### config.mk
export PLATFORM = ihp-sg13g2
export DESIGN_NAME = water_level_encoder
export DESIGN_NICKNAME = d
export VERILOG_FILES = /design/src/rtl/water_level_encoder.sv
export SDC_FILE = /design/constraint.sdc
export NUM_CORES = 1
export LEC_CHECK = 0
export BUFFER_PORTS_ARGS = -buffer_cell sg13g2_buf_2
export CAP_MARGIN = 20
export CORE_MARGIN = 18
export CORE_UTILIZATION = 55
export CTS_CLUSTER_SIZE = 7
export DETAILED_ROUTE_END_ITERATION = 10
export GPL_TIMING_DRIVEN = 0
export PLACE_DENSITY = 0.82
export SLEW_MARGIN = 10
export SYNTH_ARGS = -nofsm -noshare
export SYNTH_HDL_FRONTEND = slang
export SYNTH_SLANG_ARGS = --single-unit
### constraint.sdc
create_clock -name clk -period 2.48 [get_ports clk]
set_clock_uncertainty 0.1 [all_clocks]
set_input_delay 0.496 -clock clk [delete_from_list [all_inputs] [get_ports clk]]
set_output_delay 0.496 -clock clk [all_outputs]
set_load 0.02 [all_outputs]
### src/rtl/water_level_encoder.sv
// Float-probe front end: synchronise, debounce and thermometer-validate three
// probes, then present a registered 2-bit level code with valid/fault/changed.
module water_level_encoder #(
  parameter int DEBOUNCE_CYCLES = 50000,
  parameter int CNT_W           = 16
) (
  input  logic       clk,
  input  logic       reset,
  input  logic       sensor_low,
  input  logic       sensor_mid,
  input  logic       sensor_high,
  output logic [1:0] level,
  output logic       level_valid,
  output logic       fault,
  output logic       changed
);

  typedef enum logic [1:0] {
    INIT  = 2'd0,
    VALID = 2'd1,
    FAULT = 2'd2
  } state_t;

  localparam logic [CNT_W-1:0] CNT_MAX = CNT_W'(DEBOUNCE_CYCLES - 1);

  logic [2:0]       sync1;
  logic [2:0]       sync2;
  logic [1:0]       fill;
  logic             armed;
  logic [2:0]       cand;
  logic [2:0]       stable;
  logic [CNT_W-1:0] cnt;

  logic             commit;
  logic             fresh;
  logic             dec_ok;
  logic [1:0]       dec_lvl;
  logic             load;

  state_t state;
  state_t state_nxt;

  // fill tracks how far post-reset samples have reached the synchroniser,
  // so stale flop contents are never counted towards a debounce.
  always_ff @(posedge clk) begin
    if (reset) begin
      sync1 <= '0;
      sync2 <= '0;
      fill  <= '0;
    end else begin
      sync1 <= {sensor_high, sensor_mid, sensor_low};
      sync2 <= sync1;
      fill  <= {fill[0], 1'b1};
    end
  end

  assign commit = armed && (cnt == CNT_MAX);
  assign fresh  = commit && ((state == INIT) || (cand != stable));

  always_ff @(posedge clk) begin
    if (reset) begin
      armed  <= 1'b0;
      cand   <= '0;
      stable <= '0;
      cnt    <= '0;
    end else if (fill[1]) begin
      armed <= 1'b1;
      if (commit) begin
        stable <= cand;
      end
      if (!armed || (sync2 != cand)) begin
        cand <= sync2;
        cnt  <= '0;
      end else if (cnt != CNT_MAX) begin
        cnt <= cnt + CNT_W'(1);
      end
    end
  end

  always_comb begin
    dec_ok  = 1'b1;
    dec_lvl = 2'b00;
    case (cand)
      3'b000:  dec_lvl = 2'b00;
      3'b001:  dec_lvl = 2'b01;
      3'b011:  dec_lvl = 2'b10;
      3'b111:  dec_lvl = 2'b11;
      default: dec_ok  = 1'b0;
    endcase
  end

  always_ff @(posedge clk) begin
    if (reset) begin
      state <= INIT;
    end else begin
      state <= state_nxt;
    end
  end

  always_comb begin
    state_nxt = state;
    load      = 1'b0;
    if (fresh) begin
      unique case (state)
        INIT, VALID, FAULT: begin
          if (dec_ok) begin
            state_nxt = VALID;
            load      = 1'b1;
          end else begin
            state_nxt = FAULT;
          end
        end
        default: state_nxt = INIT;
      endcase
    end
  end

  always_comb begin
    level_valid = 1'b0;
    fault       = 1'b0;
    unique case (state)
      VALID:   level_valid = 1'b1;
      FAULT:   fault       = 1'b1;
      default: level_valid = 1'b0;
    endcase
  end

  // level holds through FAULT; changed only reflects real code transitions
  always_ff @(posedge clk) begin
    if (reset) begin
      level   <= 2'b00;
      changed <= 1'b0;
    end else begin
      changed <= load && (dec_lvl != level);
      if (load) begin
        level <= dec_lvl;
      end
    end
  end

endmodule

==> results.sh, run 1 <==
export IMPL_status="completed"
export IMPL_rsz0062_at_grt="no"
export IMPL_leakage_nw=134
export IMPL_ioPinCount=10
export IMPL_num_antenna_cells=0
export IMPL_via_count=1683
export IMPL_yosysWarningCount=1
export IMPL_busiest_layer="Metal2"
export IMPL_finalHoldViolCount=0
export IMPL_drc=0
export IMPL_synth_area_leader_cell="dfrbpq_1"
export IMPL_first_pass_iters=4
export IMPL_clk_pin_slew_ps=40
export IMPL_die_h_um=116
export IMPL_yosysSeqAreaShare_pct=49.8
export IMPL_finalCritPeriodShare_pct=64.4
export IMPL_clk_latency_ps=220
export IMPL_cts_max_level=3
export IMPL_use_metal2_pct=16.1
export IMPL_cp_cell_sequence="nand4_1 > nor3_2 > nand4_1 > or2_2 > a21oi_1"
export IMPL_nets=288
export IMPL_grt_pass1_vias=1591
export IMPL_critical_path_top_delay_family="simple AND/OR/NAND/NOR gates"
export IMPL_drive_above_1_share_pct=8.77
export IMPL_area_growth_pct=15.6
export IMPL_tns_ps=0
export IMPL_ant_nets=0
export IMPL_syn_area_um2=3540
export IMPL_nFillCells=310
export IMPL_critPathKind="register to register"
export IMPL_core_area_um2=6020
export IMPL_metal4_usage_pct=0
export IMPL_endpoint_kind="register"
export IMPL_die_w_um=116
export IMPL_grt_first_pass_wirelength_um=9350
export IMPL_die_area_um2=13500
export IMPL_yosysMostFrequentCell="dfrbpq_1"
export IMPL_synth_top_cell_area_share_pct=49.8
export IMPL_ys_top_cells_by_count="36 x dfrbpq_1, 25 x a21oi_1, 20 x nand2_1, 17 x o21ai_1, 15 x nor2b_1"
export IMPL_critPathMaxFanout=6
export IMPL_via_per_inst=5.91
export IMPL_clockBufferDepth=2
export IMPL_layout_cells_non_filler=285
export IMPL_grt_max_degree=9
export IMPL_port_buffers=9
export IMPL_ctsHoldBuffers=0
export IMPL_cts_resized=0
export IMPL_cap_viol_max_count=0
export IMPL_cp_arrival_ps=1590
export IMPL_cts_tree="done"
export IMPL_critPathLaunchType="register"
export IMPL_synth_distinct_cells=29
export IMPL_avgRoutedWirePerCell_um=20.1
export IMPL_initial_core_util_pct=58.8
export IMPL_slew_headroom_pct=84.9
export IMPL_dp_cells=272
export IMPL_grt_use_metal3_pct=9.12
export IMPL_yosys_most_used_dff="dfrbpq_1"
export IMPL_power_density_nw_per_um2=272
export IMPL_drv_fanout=0
export IMPL_tightest_slew_ps=379
export IMPL_period_needed_ps=1600
export IMPL_worst_slack_ps=883
export IMPL_peakVddDrop_mv=2.01
export IMPL_slew_viol_final=0
export IMPL_slowest_delay_ps=350
export IMPL_postRouteWirelength_um=5720
export IMPL_clock_root_buffer="buf_4"
export IMPL_overflow=0
export IMPL_drtIter0Drc=137
export IMPL_seq_area_um2=1760
export IMPL_placed_area_um2=3940
export IMPL_hold_slack_ps=159
export IMPL_critPathBufInv=0
export IMPL_syn_inst=219
export IMPL_dp_slack_ps=908
export IMPL_cts_setup_buffers=0
export IMPL_crit_slowest_cell="nand4_1"
export IMPL_track_usage_pct=6.08
export IMPL_cts_made_buffers=9
export IMPL_fmax_mhz=626
export IMPL_syn_avg_cell_area_um2=16.2
export IMPL_taps=0
export IMPL_cts_sinks=36
export IMPL_antenna_found_initial=0
export IMPL_synth_area_leaders="dfrbpq_1 50%, a21oi_1 6.4%, o21ai_1 4.4%"
export IMPL_finalSetupViolations=0
export IMPL_design_area_um2=4100
export IMPL_synth_seq_cells=36
export IMPL_path_common_cell="nand4_1"
export IMPL_multi_input_area_um2=1610
export IMPL_placementRows=20
export IMPL_cp_data_required_time_ps=2470
export IMPL_min_path_type="register to register"
export IMPL_dp_hpwl_um=4250
export IMPL_place_gp_congestion=0.458
-- sequential cells by signal, summed over array words and instances, names as in the netlist --
signal,count
armed,1
cand,3
changed,1
cnt,16
fill,2
level,2
stable,3
state,2
sync1,3
sync2,3
-- layout make-up --
| cell class | count | area share, % |
|---|---|---|
| Clock buffer | 9 | 3.19 |
| Multi-Input combinational cell | 161 | 39.3 |
| Sequential cell | 36 | 43.1 |
| Timing Repair Buffer | 18 | 3.59 |
| Buffer | 11 | 2.61 |
| Clock inverter | 4 | 0.532 |
| Inverter | 10 | 1.33 |
| Tie cell | 36 | 6.38 |
-- per-stage QoR --
step	utilization (%)	power, mW
after global routing	68.0	1.15
after detailed placement	65.5	0.848
after global placement	64.4	0.843
after floorplan	-	0.834
final	68.0	1.11
after CTS	68.0	1.12
-- cell families (layout without fill, tap and decap cells) --
family | after synthesis | count (layout) | synth area share, %
mux | 7 | 7 | 3.59
xor+xnor | 7 | 7 | 2.87
buf+inv | 21 | 52 | 4.56
other cells | 1 | 36 | 0.205
compound gates | 43 | 43 | 11.1
simple gates | 104 | 104 | 27.9
flops | 36 | 36 | 49.8
-- worst paths after layout --
path / from / endpoint / slack, ps / cells after the start
worst max-delay path: cnt[0] / stable[0] / 880 / 5
worst min-delay path: sync1[0] / sync2[0] / 160 / 1
worst max register to register: cnt[0] / stable[0] / 880 / 5
worst min register to register: sync1[0] / sync2[0] / 160 / 1
-- layer usage --
layer   up-vias  routed length, um
Metal1      892                  -
Metal2      743               3030
Metal3       48               2490
Metal4        0                204
Metal5        -                  0
-- placed cells by master (no fill, tap or decap), types with 3 or more instances in the layout --
cell type	count
a21oi_1	25
and2_1	8
and4_1	3
buf_1	16
buf_2	11
buf_4	10
dfrbpq_1	36
inv_1	14
mux2_1	7
nand2_1	20
nand3_1	10
nand3b_1	5
nand4_1	14
nor2_1	10
nor2b_1	15
nor3_1	8
nor4_1	3
o21ai_1	17
tiehi	36
xnor2_1	7
-- power breakdown --
group	internal (mW)	switching [mW]	total (mW)
logic	0.0146	0.0304	0.0451
clock network	0.138	0.135	0.273
registers	0.792	0.00272	0.795
No activity file was read; power rests on OpenSTA's default activity.
==> inputs of run 2 (changes only) <==
Clock period 2.48 ns to 1.5 ns, I/O delays scaled along.
==> run 2 against run 1 <==
Clock-buffer cell count did not move; combinational power rose by 71%; first-iteration DRC count did not move; sequential power rose by 65%; die area did not move; register-to-register slack got worse by 780 ps; core utilization rose by 1.8 points; via count rose by 3.3%; critical endpoint is now cnt[12]; largest power group unchanged.
==> results.sh, run 2 (synthesized netlist as in run 1, its figures left out) <==
export IMPL_status="completed"
export IMPL_die_area_um2=13500
export IMPL_via_count=1738
export IMPL_multi_input_area_um2=1620
export IMPL_largest_reg_flops=16
export IMPL_cts_sinks=36
export IMPL_critPathLaunchType="register"
export IMPL_power_switching_mw=0.279
export IMPL_cap_viol_max_count=0
export IMPL_grt_first_pass_wirelength_um=9450
export IMPL_switching_share_pct=15.1
export IMPL_cp_cell_sequence="nand4_1 > buf_2 > buf_1 > nor4_2 > nor2b_1 > nand3b_1 > a21oi_1"
export IMPL_drtIter0Drc=137
export IMPL_drive_above_1_share_pct=11.1
export IMPL_min_path_type="input pin to register"
export IMPL_grt_pass1_vias=1603
export IMPL_area_growth_pct=18.7
export IMPL_clk_latency_ps=220
export IMPL_die_w_um=116
export IMPL_finalCritPeriodShare_pct=92.9
export IMPL_critPathKind="register to register"
export IMPL_seq_area_um2=1760
export IMPL_critPathBufInv=2
export IMPL_cp_data_required_time_ps=1490
export IMPL_ioPinCount=10
export IMPL_leakage_nw=130
export IMPL_cts_made_buffers=9
export IMPL_ant_nets=0
export IMPL_p_int_mw=1.56
export IMPL_slew_viol_final=0
export IMPL_cts_max_level=3
export IMPL_cp_arrival_ps=1380
export IMPL_port_buffers=9
export IMPL_postRouteWirelength_um=5880
export IMPL_power_density_nw_per_um2=438
export IMPL_rsz0062_at_grt="no"
export IMPL_initial_core_util_pct=58.8
export IMPL_top_register="cnt"
export IMPL_p_total_mw=1.84
export IMPL_antenna_found_initial=0
export IMPL_p_seq_share_pct=71.3
export IMPL_slew_headroom_pct=89.3
export IMPL_combPwrFrac_pct=4.2
export IMPL_period_needed_ps=1390
export IMPL_wl_metal3_um=2520
export IMPL_clk_pin_slew_ps=40
export IMPL_cts_tree="done"
export IMPL_place_gp_congestion=0.458
export IMPL_drv_fanout=0
export IMPL_finalHoldViolCount=0
export IMPL_via_per_inst=5.87
export IMPL_clock_root_buffer="buf_4"
export IMPL_core_area_um2=6020
export IMPL_crit_slowest_cell="nor4_2"
export IMPL_route_metal4_wl_um=229
export IMPL_clockBufferDepth=2
export IMPL_r2r_slack_ps=110
export IMPL_peakVddDrop_mv=3.29
export IMPL_num_antenna_cells=0
export IMPL_layout_common_cells="36 x dfrbpq_1, 36 x tiehi, 25 x a21oi_1, 21 x buf_1, 20 x nand2_1"
export IMPL_finalSetupViolations=0
export IMPL_nFillCells=295
export IMPL_dp_hpwl_um=4250
export IMPL_avgRoutedWirePerCell_um=19.9
export IMPL_fmax_mhz=717
export IMPL_first_pass_iters=4
export IMPL_clkPwrFrac_pct=24.5
export IMPL_slowest_delay_ps=260
export IMPL_drc=0
export IMPL_grt_max_degree=9
export IMPL_wl_metal2_um=3130
export IMPL_critical_path_top_delay_family="simple AND/OR/NAND/NOR gates"
export IMPL_critPathMaxFanout=6
export IMPL_die_h_um=116
export IMPL_taps=0
export IMPL_fin_util_pct=69.8
export IMPL_placementRows=20
export IMPL_track_usage_pct=6.15
export IMPL_nets=299
export IMPL_overflow=0
export IMPL_tightest_slew_ps=269
export IMPL_endpoint_kind="register"
## run 2: area by class of cell
class / instances / share of cell area [%]
Multi-Input combinational cell: 161 / 38.5
Timing Repair Buffer: 29 / 5.91
Tie cell: 36 / 6.21
Inverter: 10 / 1.29
Clock inverter: 4 / 0.518
Sequential cell: 36 / 42.0
Clock buffer: 9 / 3.11
Buffer: 11 / 2.55
## run 2: final timing paths
| check | from | endpoint | cells after the start |
|---|---|---|---|
| max | cnt[2] | cnt[12] | 7 |
| min | sensor_high | sync1[2] | 2 |
| max reg2reg | cnt[2] | cnt[12] | 7 |
| min reg2reg | sync1[0] | sync2[0] | 1 |
## run 2: what timing repair did
action | CTS | global route
gates resized for setup | 0 | 4
setup buffers | 3 | 8
setup endpoints to repair | 4 | 19
hold buffers | 0 | 0
pin swaps | 1 | 6
## run 2: metal layers
layer	part of all wire (%)	global-route usage, %
Metal5	0	0
Metal4	3.9	0
Metal3	43	9.18
Metal2	53	16.4
## run 2: power groups by stage
stage	registers [mW]	clock network, mW	logic [mW]
final	1.31	0.451	0.0769
after global routing	1.31	0.506	0.0869
after CTS	1.31	0.468	0.0731
after detailed placement	1.33	0	0.0729
after global placement	1.33	0	0.0659
after floorplan	1.33	0	0.0506
## run 2: stage by stage
| step | TNS, ps | worst slack, ps | hold WS, ps | cells | instance area [um^2] |
|---|---|---|---|---|---|
| after global placement | -234 | -75.2 | 148 | 263 | 3880 |
| after CTS | 0 | 27.1 | 127 | 288 | 4120 |
| after global routing | 0 | 16.8 | 118 | 296 | 4200 |
| final | 0 | 106 | 138 | 296 | 4200 |
| after detailed placement | -240 | -72.2 | 152 | 272 | 3940 |
| after floorplan | 0 | 157 | 146 | 254 | 3800 |
==> inputs of run 3 (changes only) <==
Settings changed: CTS_BUF_LIST set to sg13g2_buf_8, RECOVER_POWER set to 25.
==> run 3 against run 2 <==
Final cell count shrank 2.0%; routed wire length grew 1.4%; clock-buffer cell count is the same; clock power grew 59%; largest power group unchanged; highest routed layer unchanged; worst setup slack lost 53 ps; register-to-register slack lost 50 ps; maximum frequency shrank 3.7%.
==> results.sh, run 3 (synthesized netlist as in run 1, its figures left out) <==
export IMPL_busiest_layer="Metal2"
export IMPL_track_usage_pct=6.32
export IMPL_reg2reg_from="cand[2]"
export IMPL_clk_pin_slew_ps=30
export IMPL_cts_tree="done"
export IMPL_nFillCells=287
export IMPL_design_area_um2=4240
export IMPL_fmax_mhz=691
export IMPL_hp_start="sync1[0]"
export IMPL_ioPinCount=10
export IMPL_worst_slack_ps=53.3
export IMPL_die_w_um=116
export IMPL_r2r_end="cnt[0]"
export IMPL_taps=0
export IMPL_cp_arrival_ps=1380
export IMPL_antenna_found_initial=0
export IMPL_cap_viol_max_count=0
export IMPL_ctsHoldBuffers=0
export IMPL_r2r_slack_ps=50
export IMPL_grt_max_degree=9
export IMPL_drv_fanout=0
export IMPL_overflow=0
export IMPL_drtIter0Drc=136
export IMPL_port_buffers=9
export IMPL_grt_first_pass_wirelength_um=9550
export IMPL_via_count=1735
export IMPL_cts_sinks=36
export IMPL_critPathKind="register to register"
export IMPL_clk_latency_ps=170
export IMPL_via_per_inst=5.98
export IMPL_cp_cell_sequence="buf_4 > xnor2_1 > nand4_1 > buf_1 > buf_2 > nor3_2 > o21ai_1 > a21oi_1"
export IMPL_tns_ps=0
export IMPL_clock_root_buffer="buf_8"
export IMPL_dp_hpwl_um=4250
export IMPL_grt_pass1_vias=1610
export IMPL_slew_viol_final=0
export IMPL_tightest_slew_ps=269
export IMPL_avgRoutedWirePerCell_um=20.6
export IMPL_core_area_um2=6020
export IMPL_cp_data_required_time_ps=1440
export IMPL_dp_slack_ps=-72.2
export IMPL_nets=293
export IMPL_num_antenna_cells=0
export IMPL_first_pass_iters=4
export IMPL_layout_common_cells="36 x dfrbpq_1, 36 x tiehi, 25 x a21oi_1, 21 x buf_1, 20 x nand2_1"
export IMPL_critPathMaxFanout=8
export IMPL_peakVddDrop_mv=4.11
export IMPL_period_needed_ps=1450
export IMPL_drive_above_1_share_pct=9.66
export IMPL_initial_core_util_pct=58.8
export IMPL_r2r_cells=8
export IMPL_grt_use_metal3_pct=9.62
export IMPL_placementRows=20
export IMPL_power_density_nw_per_um2=498
export IMPL_endpoint_kind="register"
export IMPL_finalSetupViolations=0
export IMPL_finalCritPeriodShare_pct=96.4
export IMPL_largest_reg_flops=16
export IMPL_slowest_delay_ps=240
export IMPL_leakage_nw=131
export IMPL_top_register="cnt"
export IMPL_cts_made_buffers=9
export IMPL_drc=0
export IMPL_whs_endpoint="sync2[0]"
export IMPL_status="completed"
export IMPL_die_area_um2=13500
export IMPL_critPathLaunchType="register"
export IMPL_cts_max_level=3
export IMPL_min_path_type="register to register"
export IMPL_clockBufferDepth=2
export IMPL_finalHoldViolCount=0
export IMPL_slew_headroom_pct=89.3
export IMPL_place_gp_congestion=0.458
export IMPL_crit_slowest_cell="nand4_1"
export IMPL_area_growth_pct=19.7
export IMPL_postRouteWirelength_um=5960
export IMPL_ant_nets=0
export IMPL_metal4_usage_pct=0
export IMPL_die_h_um=116
export IMPL_use_metal2_pct=16.6
export IMPL_hold_path_depth=1
export IMPL_placed_area_um2=3940
run 3: cell count changes in the layout (fill, tap and decap cells not counted):
| cell | before | now |
|---|---|---|
| nor3_2 | 1 | 2 |
| buf_8 | 1 | 10 |
| buf_4 | 12 | 3 |
| nor3_1 | 8 | 7 |
| buf_2 | 15 | 9 |
run 3: worst max-delay path by stage:
stage / end / slack (ps) / cells past startpoint / startpoint
finish: cnt[0] / 50 / 8 / cand[2]
global placement: stable[0] / -80 / 5 / cnt[2]
CTS: cnt[0] / 7 / 8 / cand[0]
floorplan: stable[0] / 160 / 5 / cnt[2]
global route: cnt[0] / -3 / 8 / cand[0]
detailed placement: stable[0] / -70 / 5 / cnt[2]
run 3: worst max-delay path, delay by kind of cell (launching register included):
family	cells	cell delay [ps]
xor+xnor	1	120
compound gates	2	200
flops	1	170
simple gates	2	340
buf+inv	3	390
run 3: per-layer routing:
metal	vias up	wire, um
Metal1	904	-
Metal2	756	3110
Metal3	75	2510
Metal4	0	337
Metal5	-	0
run 3: cell type report:
cell class                 count  area, um^2  share of cell area (%)
clock buffer                   9         212                    5.01
buffer                        11         107                    2.53
multi-input combinational    161        1620                    38.3
inverter                      10        54.4                    1.28
sequential                    36        1760                    41.6
tie                           36         261                    6.16
clock inverter                 4        21.8                   0.514
timing repair buffer          23         194                    4.58
run 3: timing repair:
| action | in CTS | in global routing |
|---|---|---|
| resized for setup | 0 | 5 |
| endpoints found under the setup margin | 4 | 15 |
| cloned | 0 | 0 |
| pin swaps | 1 | 5 |
| setup buffers | 2 | 3 |
run 3: power breakdown:
part	total (mW)	internal, mW	switching (mW)
clock	0.716	0.448	0.268
sequential	1.32	1.31	0.00467
combinational	0.0761	0.0249	0.0512
total	2.11	1.79	0.324
run 3: per-stage QoR:
stage / hold WS [ps] / power, mW / instances / utilization [%]
floorplan: 146 / 1.38 / 254 / -
global placement: 148 / 1.39 / 263 / 64.4
detailed placement: 152 / 1.40 / 272 / 65.5
CTS: 158 / 2.12 / 287 / 69.6
global route: 165 / 2.17 / 290 / 70.4
finish: 158 / 2.11 / 290 / 70.4
